### config.mk
export PLATFORM = asap7
export DESIGN_NAME = hash_request_sequencer
export DESIGN_NICKNAME = d
export VERILOG_FILES = /design/src/rtl/hash_request_sequencer.sv
export SDC_FILE = /design/constraint.sdc
export NUM_CORES = 1
export LEC_CHECK = 0
export ABC_AREA = 1
export BUFFER_PORTS_ARGS = -buffer_cell BUFx2_ASAP7_75t_R
export CORE_MARGIN = 1
export CORE_UTILIZATION = 46
export CORNER = TC
export DETAILED_ROUTE_END_ITERATION = 10
export PLACE_DENSITY = 0.84
export SYNTH_ARGS = -nofsm -noshare
export SYNTH_HDL_FRONTEND = slang
export SYNTH_SLANG_ARGS = --single-unit
export TNS_END_PERCENT = 20
### constraint.sdc
# times in ps, capacitances in fF
create_clock -name clk -period 290 [get_ports clk]
set_clock_uncertainty 20 [all_clocks]
set_input_delay 72.5 -clock clk [delete_from_list [all_inputs] [get_ports clk]]
set_output_delay 72.5 -clock clk [all_outputs]
set_load 5 [all_outputs]
### src/rtl/hash_request_sequencer.sv
// One-at-a-time request sequencer in front of the hash-table controller: hash, table read, exec, held response.
// Accept-to-response latency is 3+READ_LATENCY cycles; new requests stall until the response handshake completes.
module hash_request_sequencer #(
  parameter int KEY_WIDTH           = 32,
  parameter int DATA_WIDTH          = 32,
  parameter int NUMBER_OF_TABLES    = 3,
  parameter int HASH_TABLE_MAX_SIZE = 8,
  parameter int READ_LATENCY        = 1
) (
  input  logic                                            clk,
  input  logic                                            reset,
  input  logic                                            req_valid_i,
  output logic                                            req_ready_o,
  input  logic [1:0]                                      req_op_i,
  input  logic [KEY_WIDTH-1:0]                            req_key_i,
  input  logic [DATA_WIDTH-1:0]                           req_data_i,
  output logic                                            tbl_rd_en_o,
  output logic [HASH_TABLE_MAX_SIZE*NUMBER_OF_TABLES-1:0] tbl_rd_adr_o,
  output logic [KEY_WIDTH-1:0]                            ctrl_key_o,
  output logic [DATA_WIDTH-1:0]                           ctrl_data_o,
  output logic [HASH_TABLE_MAX_SIZE*NUMBER_OF_TABLES-1:0] ctrl_hash_adr_o,
  output logic [1:0]                                      ctrl_op_o,
  output logic                                            ctrl_clk_en_o,
  input  logic [DATA_WIDTH-1:0]                           ctrl_read_data_i,
  input  logic                                            ctrl_no_deletion_target_i,
  input  logic                                            ctrl_no_write_space_i,
  input  logic                                            ctrl_no_element_found_i,
  input  logic                                            ctrl_key_already_present_i,
  output logic                                            rsp_valid_o,
  input  logic                                            rsp_ready_i,
  output logic [DATA_WIDTH-1:0]                           rsp_data_o,
  output logic [2:0]                                      rsp_status_o
);
  localparam int A      = HASH_TABLE_MAX_SIZE;
  localparam int N      = NUMBER_OF_TABLES;
  localparam int SLICES = (KEY_WIDTH + A - 1) / A;
  localparam int CW     = (READ_LATENCY > 1) ? $clog2(READ_LATENCY) : 1;

  typedef enum logic [2:0] {S_IDLE, S_HASH, S_READ, S_WAIT, S_EXEC, S_RESP} state_t;

  state_t                  state, state_nxt;
  logic [1:0]              op_q;
  logic [KEY_WIDTH-1:0]    key_q;
  logic [DATA_WIDTH-1:0]   data_q;
  logic [A*N-1:0]          hash_q, hash_d;
  logic [CW-1:0]           cnt;
  logic [DATA_WIDTH-1:0]   rsp_data_q, rsp_data_d;
  logic [2:0]              rsp_status_q, rsp_status_d;
  logic [A-1:0]            fold;

  function automatic logic [A-1:0] fold_key(input logic [KEY_WIDTH-1:0] key);
    logic [SLICES*A-1:0] padded;
    logic [A-1:0]        acc;
    padded = '0;
    padded[KEY_WIDTH-1:0] = key;
    acc = '0;
    for (int s = 0; s < SLICES; s++) acc ^= padded[s*A +: A];
    return acc;
  endfunction

  assign fold = fold_key(key_q);

  // Per-table salt and rotation decorrelate the buckets of a single folded key.
  for (genvar t = 0; t < N; t++) begin : g_hash
    localparam int          ROT  = t % A;
    localparam logic [31:0] SALT = 32'(t) * 32'h5B;
    logic [A-1:0]   mixed;
    logic [2*A-1:0] dbl;
    assign mixed = fold ^ SALT[A-1:0];
    assign dbl   = {mixed, mixed};
    assign hash_d[t*A +: A] = dbl[2*A-1-ROT -: A];
  end

  always_comb begin
    rsp_status_d = 3'd0;
    rsp_data_d   = '0;
    case (op_q)
      2'b01: begin
        rsp_status_d = ctrl_no_element_found_i ? 3'd1 : 3'd0;
        rsp_data_d   = ctrl_no_element_found_i ? '0 : ctrl_read_data_i;
      end
      2'b10: begin
        if (ctrl_key_already_present_i) rsp_status_d = 3'd4;
        else if (ctrl_no_write_space_i) rsp_status_d = 3'd3;
      end
      2'b11: rsp_status_d = ctrl_no_deletion_target_i ? 3'd2 : 3'd0;
      default: rsp_status_d = 3'd0;
    endcase
  end

  always_ff @(posedge clk) begin
    if (reset) begin
      state        <= S_IDLE;
      op_q         <= '0;
      key_q        <= '0;
      data_q       <= '0;
      hash_q       <= '0;
      cnt          <= '0;
      rsp_data_q   <= '0;
      rsp_status_q <= '0;
    end else begin
      state <= state_nxt;
      if (state == S_IDLE && req_valid_i) begin
        op_q   <= req_op_i;
        key_q  <= req_key_i;
        data_q <= req_data_i;
      end
      if (state == S_HASH) hash_q <= hash_d;
      if (state == S_READ) cnt <= CW'(READ_LATENCY - 1);
      else if (state == S_WAIT) cnt <= cnt - 1'b1;
      if (state == S_EXEC) begin
        rsp_data_q   <= rsp_data_d;
        rsp_status_q <= rsp_status_d;
      end else if (state == S_RESP && rsp_ready_i) begin
        rsp_data_q   <= '0;
        rsp_status_q <= '0;
      end
    end
  end

  always_comb begin
    state_nxt     = state;
    req_ready_o   = 1'b0;
    tbl_rd_en_o   = 1'b0;
    ctrl_op_o     = 2'b00;
    ctrl_clk_en_o = 1'b0;
    rsp_valid_o   = 1'b0;
    case (state)
      S_IDLE: begin
        req_ready_o = 1'b1;
        if (req_valid_i) state_nxt = S_HASH;
      end
      S_HASH: state_nxt = S_READ;
      S_READ: begin
        tbl_rd_en_o = 1'b1;
        state_nxt   = (READ_LATENCY == 1) ? S_EXEC : S_WAIT;
      end
      // cnt is the value before this cycle's decrement, so 1 means it hits zero now.
      S_WAIT: if (cnt == CW'(1)) state_nxt = S_EXEC;
      S_EXEC: begin
        ctrl_op_o     = op_q;
        ctrl_clk_en_o = 1'b1;
        state_nxt     = S_RESP;
      end
      S_RESP: begin
        rsp_valid_o = 1'b1;
        if (rsp_ready_i) state_nxt = S_IDLE;
      end
      default: state_nxt = S_IDLE;
    endcase
    if (reset) begin
      req_ready_o   = 1'b0;
      tbl_rd_en_o   = 1'b0;
      ctrl_op_o     = 2'b00;
      ctrl_clk_en_o = 1'b0;
      rsp_valid_o   = 1'b0;
    end
  end

  assign tbl_rd_adr_o    = hash_q;
  assign ctrl_hash_adr_o = hash_q;
  assign ctrl_key_o      = key_q;
  assign ctrl_data_o     = data_q;
  assign rsp_data_o      = rsp_data_q;
  assign rsp_status_o    = rsp_status_q;

endmodule

==> results of run 1 <==
[registers in the layout (all words and copies together) (netlist names)]
signal           count
state                3
op_q                 2
rsp_status_o         3
ctrl_hash_adr_o     16
ctrl_data_o         32
cnt                  1
ctrl_key_o          32
rsp_data_o          32
[stage by stage]
step	total power (W)	setup TNS (ps)	worst slack, ps
detailed placement	0.001241	0	12.63
finish	0.001908	-320.1	-51.34
global route	0.001958	-839.3	-61.80
floorplan	0.001123	0	4.455
CTS	0.001874	-297.4	-51.89
global placement	0.001236	0	16.26
[layout make-up]
cell class                      count  area [sq um]
Clock buffer                       26         5.365
Clock inverter                      6        0.4957
Sequential cell                   121         35.30
Multi-Input combinational cell    347         41.06
Inverter                          128         5.759
Fill cell                         863         67.40
Tap cell                          102         2.974
Timing Repair Buffer              401         32.00
[kinds of logic (layout without fill, tap and decap cells)]
kind of cell	Yosys count	after routing	synth area share, %
buf+inv	203	561	13.92
compound gates	197	197	25.86
xor+xnor	24	24	4.354
simple gates	126	126	15.95
flops	121	121	39.91
[worst max-delay path: stages, from the launching register on]
cell      delay, ps
DFFHQNx1         61
BUFx3            32
NAND3x2          21
BUFx6f           21
NOR2x2            9
BUFx6f           21
[cells in the final DEF (no fill, tap or decap), drive strengths merged]
| cell | count |
|---|---|
| OR4 | 1 |
| XNOR2 | 8 |
| AOI211 | 1 |
| BUF | 427 |
| OA21 | 8 |
| AO21 | 2 |
| XOR2 | 16 |
| NAND2 | 54 |
| DFFHQN | 121 |
| NOR2 | 12 |
| OAI21 | 78 |
| INV | 134 |
| AOI21 | 108 |
| AND4 | 4 |
| AND2 | 13 |
| AND3 | 5 |
| NAND3 | 37 |
[timing repair]
item	4_1_cts	5_1_grt
hold endpoints to repair	84	13
endpoints found under the setup margin	15	83
gates resized for setup	28	33
setup buffers	9	12
hold buffers	84	13
pin swaps	3	8
cloned	0	4
[metal layers]
layer	up-vias	part of all wire, %	global-route usage, %
M7	-	0	0
M6	0	0	0
M5	0	6.5	3.866
M4	142	12	4.961
M3	480	45	18.65
M2	3533	36	20.74
M1	2760	-	-
[power by group through the flow]
stage	clock, W	combinational [W]	sequential (W)
after global placement	0	0.000581	0.000655
after global routing	0.000625	0.000690	0.000643
after CTS	0.000610	0.000623	0.000641
after floorplan	0	0.000474	0.000649
final	0.000604	0.000664	0.000640
after detailed placement	0	0.000585	0.000656
[worst max-delay path by stage]
stage / start / end / slack (ps) / cells after the start
floorplan: reset / tbl_rd_en_o / 4 / 5
global placement: state[2] / tbl_rd_en_o / 16 / 4
detailed placement: state[2] / tbl_rd_en_o / 13 / 4
CTS: state[1] / req_ready_o / -52 / 5
global route: state[0] / req_ready_o / -62 / 5
finish: state[0] / req_ready_o / -51 / 5
==> flow_summary.ini, run 1 <==
[synth]
synthDistinctLibCells = 26
synth_warnings = 1
yosys.area.top_type = DFFHQNx1
synth_top_area_share_pct = 39.91
syn_area_per_cell_sq_um = 0.1317
syn_nets = 777
yosysMostFrequentCell = INVx1
synthTopCellsByArea = DFFHQNx1, AOI21x1, OAI21x1
syn_area_sq_um = 88.40
ys_ff_latch = 121
synth_commonest_cells = INVx1, DFFHQNx1, AOI21x1
synthArstFlopShare_pct = 0
syn_inst = 671
seq_area_frac_synth_pct = 39.91
synth_flop_cell = DFFHQNx1

[global_routing]
grtUsageTotal_pct = 9.791
grt_pass1_vias = 6542
grt_pass1_wl_microns = 3156
grt_max_degree = 69
overflow = 0

[timing]
relSlewSlack_pct = 36.38
fin_crit_ps = 341.3
fmax_mhz = 2930
period_share_pct = 117.7
worst_pin_slew_ps = 203.6
finalSetupViolCount = 21
setup_slack_ps = -51.34
drv_slew = 0
holdWs_ps = 3.947
hold_viol_final = 0
rsz0062_at_grt = true

[power_and_ir_drop]
netSwitchingFraction_pct = 34.25
p_switching_w = 0.0006535
combPwrFrac_pct = 34.8
power_density_nw_per_um2 = 15520
clkPwrFrac_pct = 31.6
cellLeakagePower_nw = 113.8
p_int_w = 0.001254
seqPwrFrac_pct = 33.5
ir_worst_vdd_v = 0.006768

[floorplanning]
fp.dieH_microns = 15.86
die_w_microns = 15.86
start_util_pct = 46.44
rows = 51
die_area_sq_um = 251.6
core_sq_um = 190.4
io_pins = 259

[final_layout]
fin_area_sq_um = 123.0
fin_util_pct = 64.59
area_growth_pct = 39.09
final_nets = 1122
drive_above_1_share_pct = 47.91
fin_cells = 1131
diodes = 0

[routing]
vias_per_cell = 6.114
vias = 6915
totalWireLength_microns = 2098
drc_errors = 0
dr_wl_m4_microns = 262
wl_per_cell_microns = 1.855
dr.first_iter.drc_count = 104
ant_nets = 0
routedLengthm2_microns = 745
wl_m3_microns = 954
drt-pass1-iter-count = 3

[run]
max-cap-violations = 0

[worst_setup_path]
reg2reg_from = state[0]
endpoint_kind = output pin
path_class = flip-flop to output pin
cp_data_arrival_time_ps = 249
crit_required_ps = 198
r2r.worst_path.cells = 8
critPathLaunchType = flip-flop
timing.rr.end = ctrl_key_o[21]
rrSetupSlack_ps = -4
crit_fanout = 4

[min_path]
hold_end = rsp_data_o[5]
min_path_cells = 3
min_from = ctrl_read_data_i[5]
worst_hold_path_type = primary input to flip-flop

[place]
io_buffers = 258
place_area_sq_um = 106.2
dp_hpwl_microns = 1449
placed_cells = 977
place_congestion = 0.5656

[clock_network]
cts_max_path_buffers = 2
cts_tree = done
clk_latency_ps = 82
htreeDepth = 4
root_buffer = BUFx4
clk_pin_slew_ps = 14
cts_buffers = 17
cts.sinks = 121

[run_status]
violations = setup timing
outcome = complete, but fails checks
(Power assumes the default switching activity.)
==> inputs of run 2 (changes only) <==
Settings changed: GPL_TIMING_DRIVEN set to 0, PLACE_DENSITY 0.84 to 0.87.
==> run 2 against run 1 <==
  * The run still ends with setup timing unresolved
  * Wire length grew 9.8%
  * Clock-buffer cell count shrank 3
  * Hold slack lost 1.1 ps
  * Via count grew 5.6%
  * Sequential share of layout area shrank 1.9 points
  * First-iteration DRC count shrank 38%
  * Critical path depth grew 1
  * Non-clock buffer count grew 59
  * Critical path type unchanged
  * Combinational power grew 16%
  * Maximum frequency shrank 1.1%
==> flow_summary.ini, run 2 (same netlist as run 1, synthesis figures left out) <==
[floorplanning]
fp.dieH_microns = 15.86
die_area_sq_um = 251.6
rows = 51
core_sq_um = 190.4
io_pins = 259
die_w_microns = 15.86
start_util_pct = 46.44

[timing]
worst_pin_slew_ps = 72.67
drv_slew = 0
fin_crit_ps = 345.1
holdWs_ps = 2.848
setup_slack_ps = -55.06
finalSetupViolCount = 23
rsz0062_at_grt = true
fmax_mhz = 2898
hold_viol_final = 0
relSlewSlack_pct = 77.29
fin_tns_setup_ps = -334.5
period_share_pct = 119.0

[final_layout]
register_area_sq_um = 35.28
area_growth_pct = 48.79
final_nets = 1181
multi_input_area_sq_um = 41.45
layout_common_cells = BUFx2, DFFHQNx1, AOI21x1, INVx1, BUFx3
diodes = 0
layout_commonest_cell = BUFx2
fillers = 796
drive_above_1_share_pct = 52.39

[routing]
drt-pass1-iter-count = 4
ant_nets = 0
vias = 7304
drc_errors = 0
totalWireLength_microns = 2304
vias_per_cell = 6.138
wl_per_cell_microns = 1.936
dr.first_iter.drc_count = 64

[power_and_ir_drop]
seqPwrFrac_pct = 31.9
ir_worst_vdd_v = 0.005321
cellLeakagePower_nw = 130.6
power_density_nw_per_um2 = 15300
p_int_w = 0.001312
combPwrFrac_pct = 38.3
clkPwrFrac_pct = 29.8
p_switching_w = 0.0007009
netSwitchingFraction_pct = 34.82

[place]
place_congestion = 0.5731
dp_hpwl_microns = 1599
io_buffers = 257

[clock_network]
clk_pin_slew_ps = 15
cts_buffers = 17
cts_tree = done
root_buffer = BUFx4
cts_max_path_buffers = 2
clk_latency_ps = 83
htreeDepth = 4
cts.sinks = 121

[worst_setup_path]
critPathLaunchType = flip-flop
rrSetupSlack_ps = -4
crit_fanout = 5
path_class = flip-flop to output pin
crit_required_ps = 198
cp_data_arrival_time_ps = 253
endpoint_kind = output pin

[global_routing]
grt_pass1_wl_microns = 3408
grt_max_degree = 17
overflow = 0
grtUsageTotal_pct = 10.65
grt_pass1_vias = 7059

[run_status]
outcome = complete, but fails checks
violations = setup timing

[min_path]
worst_hold_path_type = primary input to flip-flop

[run]
max-cap-violations = 0
run 2: through the flow:
step           area [sq um]  instances  total power (W)  setup slack, ps  utilization (%)
4_1_cts               125.7       1167         0.001926           -58.55            66.03
3_5_place_dp          110.6       1030         0.001281           -32.30            58.09
3_3_place_gp          110.6       1030         0.001276           -34.09            58.09
2_1_floorplan         88.87        671         0.001123            4.455                -
5_1_grt               131.5       1190         0.002063           -66.60            69.09
6_report              131.5       1190         0.002013           -55.06            69.09
run 2: area by class of cell:
type                            instances  share of cell area (%)
Clock buffer                           23                   3.747
Sequential cell                       121                   26.83
Inverter                              128                   4.523
Multi-Input combinational cell        347                   31.52
Tap cell                              102                   2.261
Buffer                                 75                   6.053
Clock inverter                          9                  0.8092
Timing Repair Buffer                  385                   24.27
run 2: worst max-delay path: stages (launching register included):
cell	delay [ps]
DFFHQNx1	53
BUFx6f	23
BUFx3	20
BUFx12f	19
NOR2x2	11
AND3x4	26
BUFx6f	18
run 2: metal layers:
metal	vias to the layer above	GRT usage, %	wire (microns)
M3	481	20.56	1083
M6	0	0	0
M2	3783	22.75	789
M4	165	5.104	282
M7	-	0	0
M1	2875	-	-
M5	0	3.916	149
run 2: path summary, 6_finish.rpt:
check | from | to | depth (start not counted)
worst max-delay path | state[1] | tbl_rd_en_o | 6
worst min-delay path | ctrl_read_data_i[26] | rsp_data_o[26] | 3
worst max register to register | state[1] | ctrl_hash_adr_o[19] | 9
worst min register to register | rsp_status_o[0] | rsp_status_o[0] | 1
run 2: power groups by stage:
| stage | Combinational, W | Sequential [W] | Clock (W) |
|---|---|---|---|
| 2_1_floorplan | 0.000474 | 0.000649 | 0 |
| 3_3_place_gp | 0.000622 | 0.000653 | 0 |
| 6_report | 0.000770 | 0.000642 | 0.000601 |
| 3_5_place_dp | 0.000627 | 0.000654 | 0 |
| 4_1_cts | 0.000678 | 0.000642 | 0.000605 |
| 5_1_grt | 0.000797 | 0.000645 | 0.000621 |
run 2: what timing repair did:
item	CTS	global route
setup buffers	11	19
hold buffers	94	3
gates cloned	0	3
endpoints found under the hold margin	95	3
endpoints found under the setup margin	45	97
gates resized for setup	66	143
pin swaps	5	9
==> inputs of run 3 (changes only) <==
Settings changed: CORE_MARGIN 1 to 1.2.
==> run 3 against run 2 <==
  * The flow still finishes with violations (setup timing)
  * Hold slack improved by 1.5 ps
  * Total power down 0.87%
  * Highest routed layer unchanged
  * Cell count fell by 0.84%
  * Via count fell by 0.68%
  * Clock-buffer cell count decreased by 3
  * Critical endpoint is now ctrl_op_o[1]
  * Setup slack improved by 3.3 ps
  * Global-route usage hardly changed
  * First-iteration DRC count is 16% higher
  * Critical path depth did not move
  * Non-clock buffer count decreased by 8
  * Register-to-register slack better by 7 ps
==> flow_summary.ini, run 3 (same netlist as run 1, synthesis figures left out) <==
[floorplanning]
die_w_microns = 16.26
start_util_pct = 47.55
io_pins = 259
rows = 50
fp.dieH_microns = 16.26
core_sq_um = 185.9
die_area_sq_um = 264.5

[global_routing]
grtUsageTotal_pct = 10.68
grt_pass1_vias = 7017
grt_pass1_wl_microns = 3590
grt_max_degree = 17
overflow = 0

[run_status]
outcome = complete, but fails checks
violations = setup timing

[min_path]
worst_hold_path_type = primary input to flip-flop
min_path_cells = 4

[run]
max-cap-violations = 0

[timing]
drv_slew = 0
period_share_pct = 117.8
worst_pin_slew_ps = 71.93
finalSetupViolCount = 6
rsz0062_at_grt = true
setup_slack_ps = -51.72
relSlewSlack_pct = 77.52
fmax_mhz = 2926
hold_viol_final = 0
fin_crit_ps = 341.7

[routing]
dr_wl_m4_microns = 331
wl_per_cell_microns = 1.998
drc_errors = 0
totalWireLength_microns = 2358
drt-pass1-iter-count = 5
ant_nets = 0
dr.first_iter.drc_count = 74
routedLengthm2_microns = 796
vias = 7254
vias_per_cell = 6.147
wl_m3_microns = 1115

[worst_setup_path]
slowest_delay_ps = 52
slowest_stage = DFFHQNx1
cp_data_arrival_time_ps = 249
crit_fanout = 4
path_class = flip-flop to output pin
r2r.worst_path.cells = 10
critPathLaunchType = flip-flop
crit_top_cell = NAND2x2
crit_required_ps = 198
endpoint_kind = output pin
crit_chain = BUFx6f, NAND2x2, NOR2x2, NAND2x2, NOR2x1, BUFx3

[power_and_ir_drop]
p_total_w = 0.001995
power_density_nw_per_um2 = 15360
cellLeakagePower_nw = 127.7
ir_worst_vdd_v = 0.006502

[final_layout]
layout_common_cells = BUFx2, DFFHQNx1, AOI21x1, INVx1, BUFx3
final_nets = 1173
layout_commonest_cell = BUFx2
fillers = 773
diodes = 0
drive_above_1_share_pct = 51.76
fin_util_pct = 69.87
area_growth_pct = 46.92

[clock_network]
htreeDepth = 4
cts.sinks = 121
root_buffer = BUFx4
cts_tree = done
cts_buffers = 17
clk_pin_slew_ps = 17
cts_max_path_buffers = 2
clk_latency_ps = 84

[place]
dp_hpwl_microns = 1664
place_congestion = 0.5506
io_buffers = 257
run 3: changes by cell type in the layout (fill, tap and decap cells not counted), moves of 2 or more:
cell | previous run | this run
BUFx12f | 7 | 3
BUFx4f | 6 | 3
BUFx10 | 19 | 16
INVx6 | 1 | 3
NAND3x2 | 4 | 1
NAND3x1 | 33 | 36
run 3: worst max-delay path: cells and delay by family (launching register included):
| kind | cells | cell delay, ps |
|---|---|---|
| buf+inv | 2 | 51 |
| flops | 1 | 52 |
| simple gates | 4 | 60 |
run 3: through the flow:
step / cell area [sq um] / TNS, ps / std cells / setup slack (ps) / hold WS [ps]
after floorplan: 88.87 / 0 / 671 / 4.455 / 30.20
after global placement: 110.5 / -75.75 / 1028 / -34.07 / 31.32
after detailed placement: 110.5 / -75.38 / 1028 / -32.68 / 31.65
after CTS: 126.4 / -297.1 / 1167 / -54.68 / 1.703
after global routing: 129.9 / -558.9 / 1180 / -64.38 / 0.8192
final: 129.9 / -275.2 / 1180 / -51.72 / 4.348
run 3: repair_timing:
| item | in CTS | in global routing |
|---|---|---|
| hold buffers | 99 | 0 |
| gates resized for setup | 87 | 102 |
| endpoints found under the setup margin | 51 | 89 |
| setup buffers | 8 | 14 |
| pin swaps | 5 | 2 |
| endpoints found under the hold margin | 100 | 0 |
run 3: path summary, 6_finish.rpt:
path                                       from               to  slack, ps
worst max-delay path                   state[0]     ctrl_op_o[1]        -52
worst min-delay path               req_key_i[7]    ctrl_key_o[7]          4
worst max register to register         state[0]   ctrl_key_o[24]          3
worst min register to register  rsp_status_o[2]  rsp_status_o[2]         31
run 3: layout make-up:
type / instances / area [sq um] / share of cell area (%)
inverters: 128 / 5.919 / 4.558
repair buffers: 378 / 31.03 / 23.89
plain buffers: 74 / 7.363 / 5.669
flip-flops and latches: 121 / 35.30 / 27.18
clock inverters: 12 / 1.618 / 1.246
multi-input cells: 347 / 41.06 / 31.61
clock buffers: 20 / 4.680 / 3.603
well taps: 100 / 2.916 / 2.245
run 3: routing by layer:
metal / track usage (%) / up-vias / part of all wire, %
M7: 0 / - / 0
M6: 0 / 0 / 0
M5: 3.361 / 0 / 4.9
M4: 6.065 / 143 / 14
M3: 20.94 / 519 / 47
M2: 21.86 / 3730 / 34
M1: - / 2862 / -
run 3: power breakdown:
group / switching, W / leakage (nW) / internal (W) / total [W]
Combinational: 0.000413 / 92.0 / 0.000330 / 0.000743
Clock: 0.000245 / 8.65 / 0.000368 / 0.000613
Sequential: 0.0000505 / 27.1 / 0.000589 / 0.000640
Total: 0.000708 / 128 / 0.00129 / 0.00200
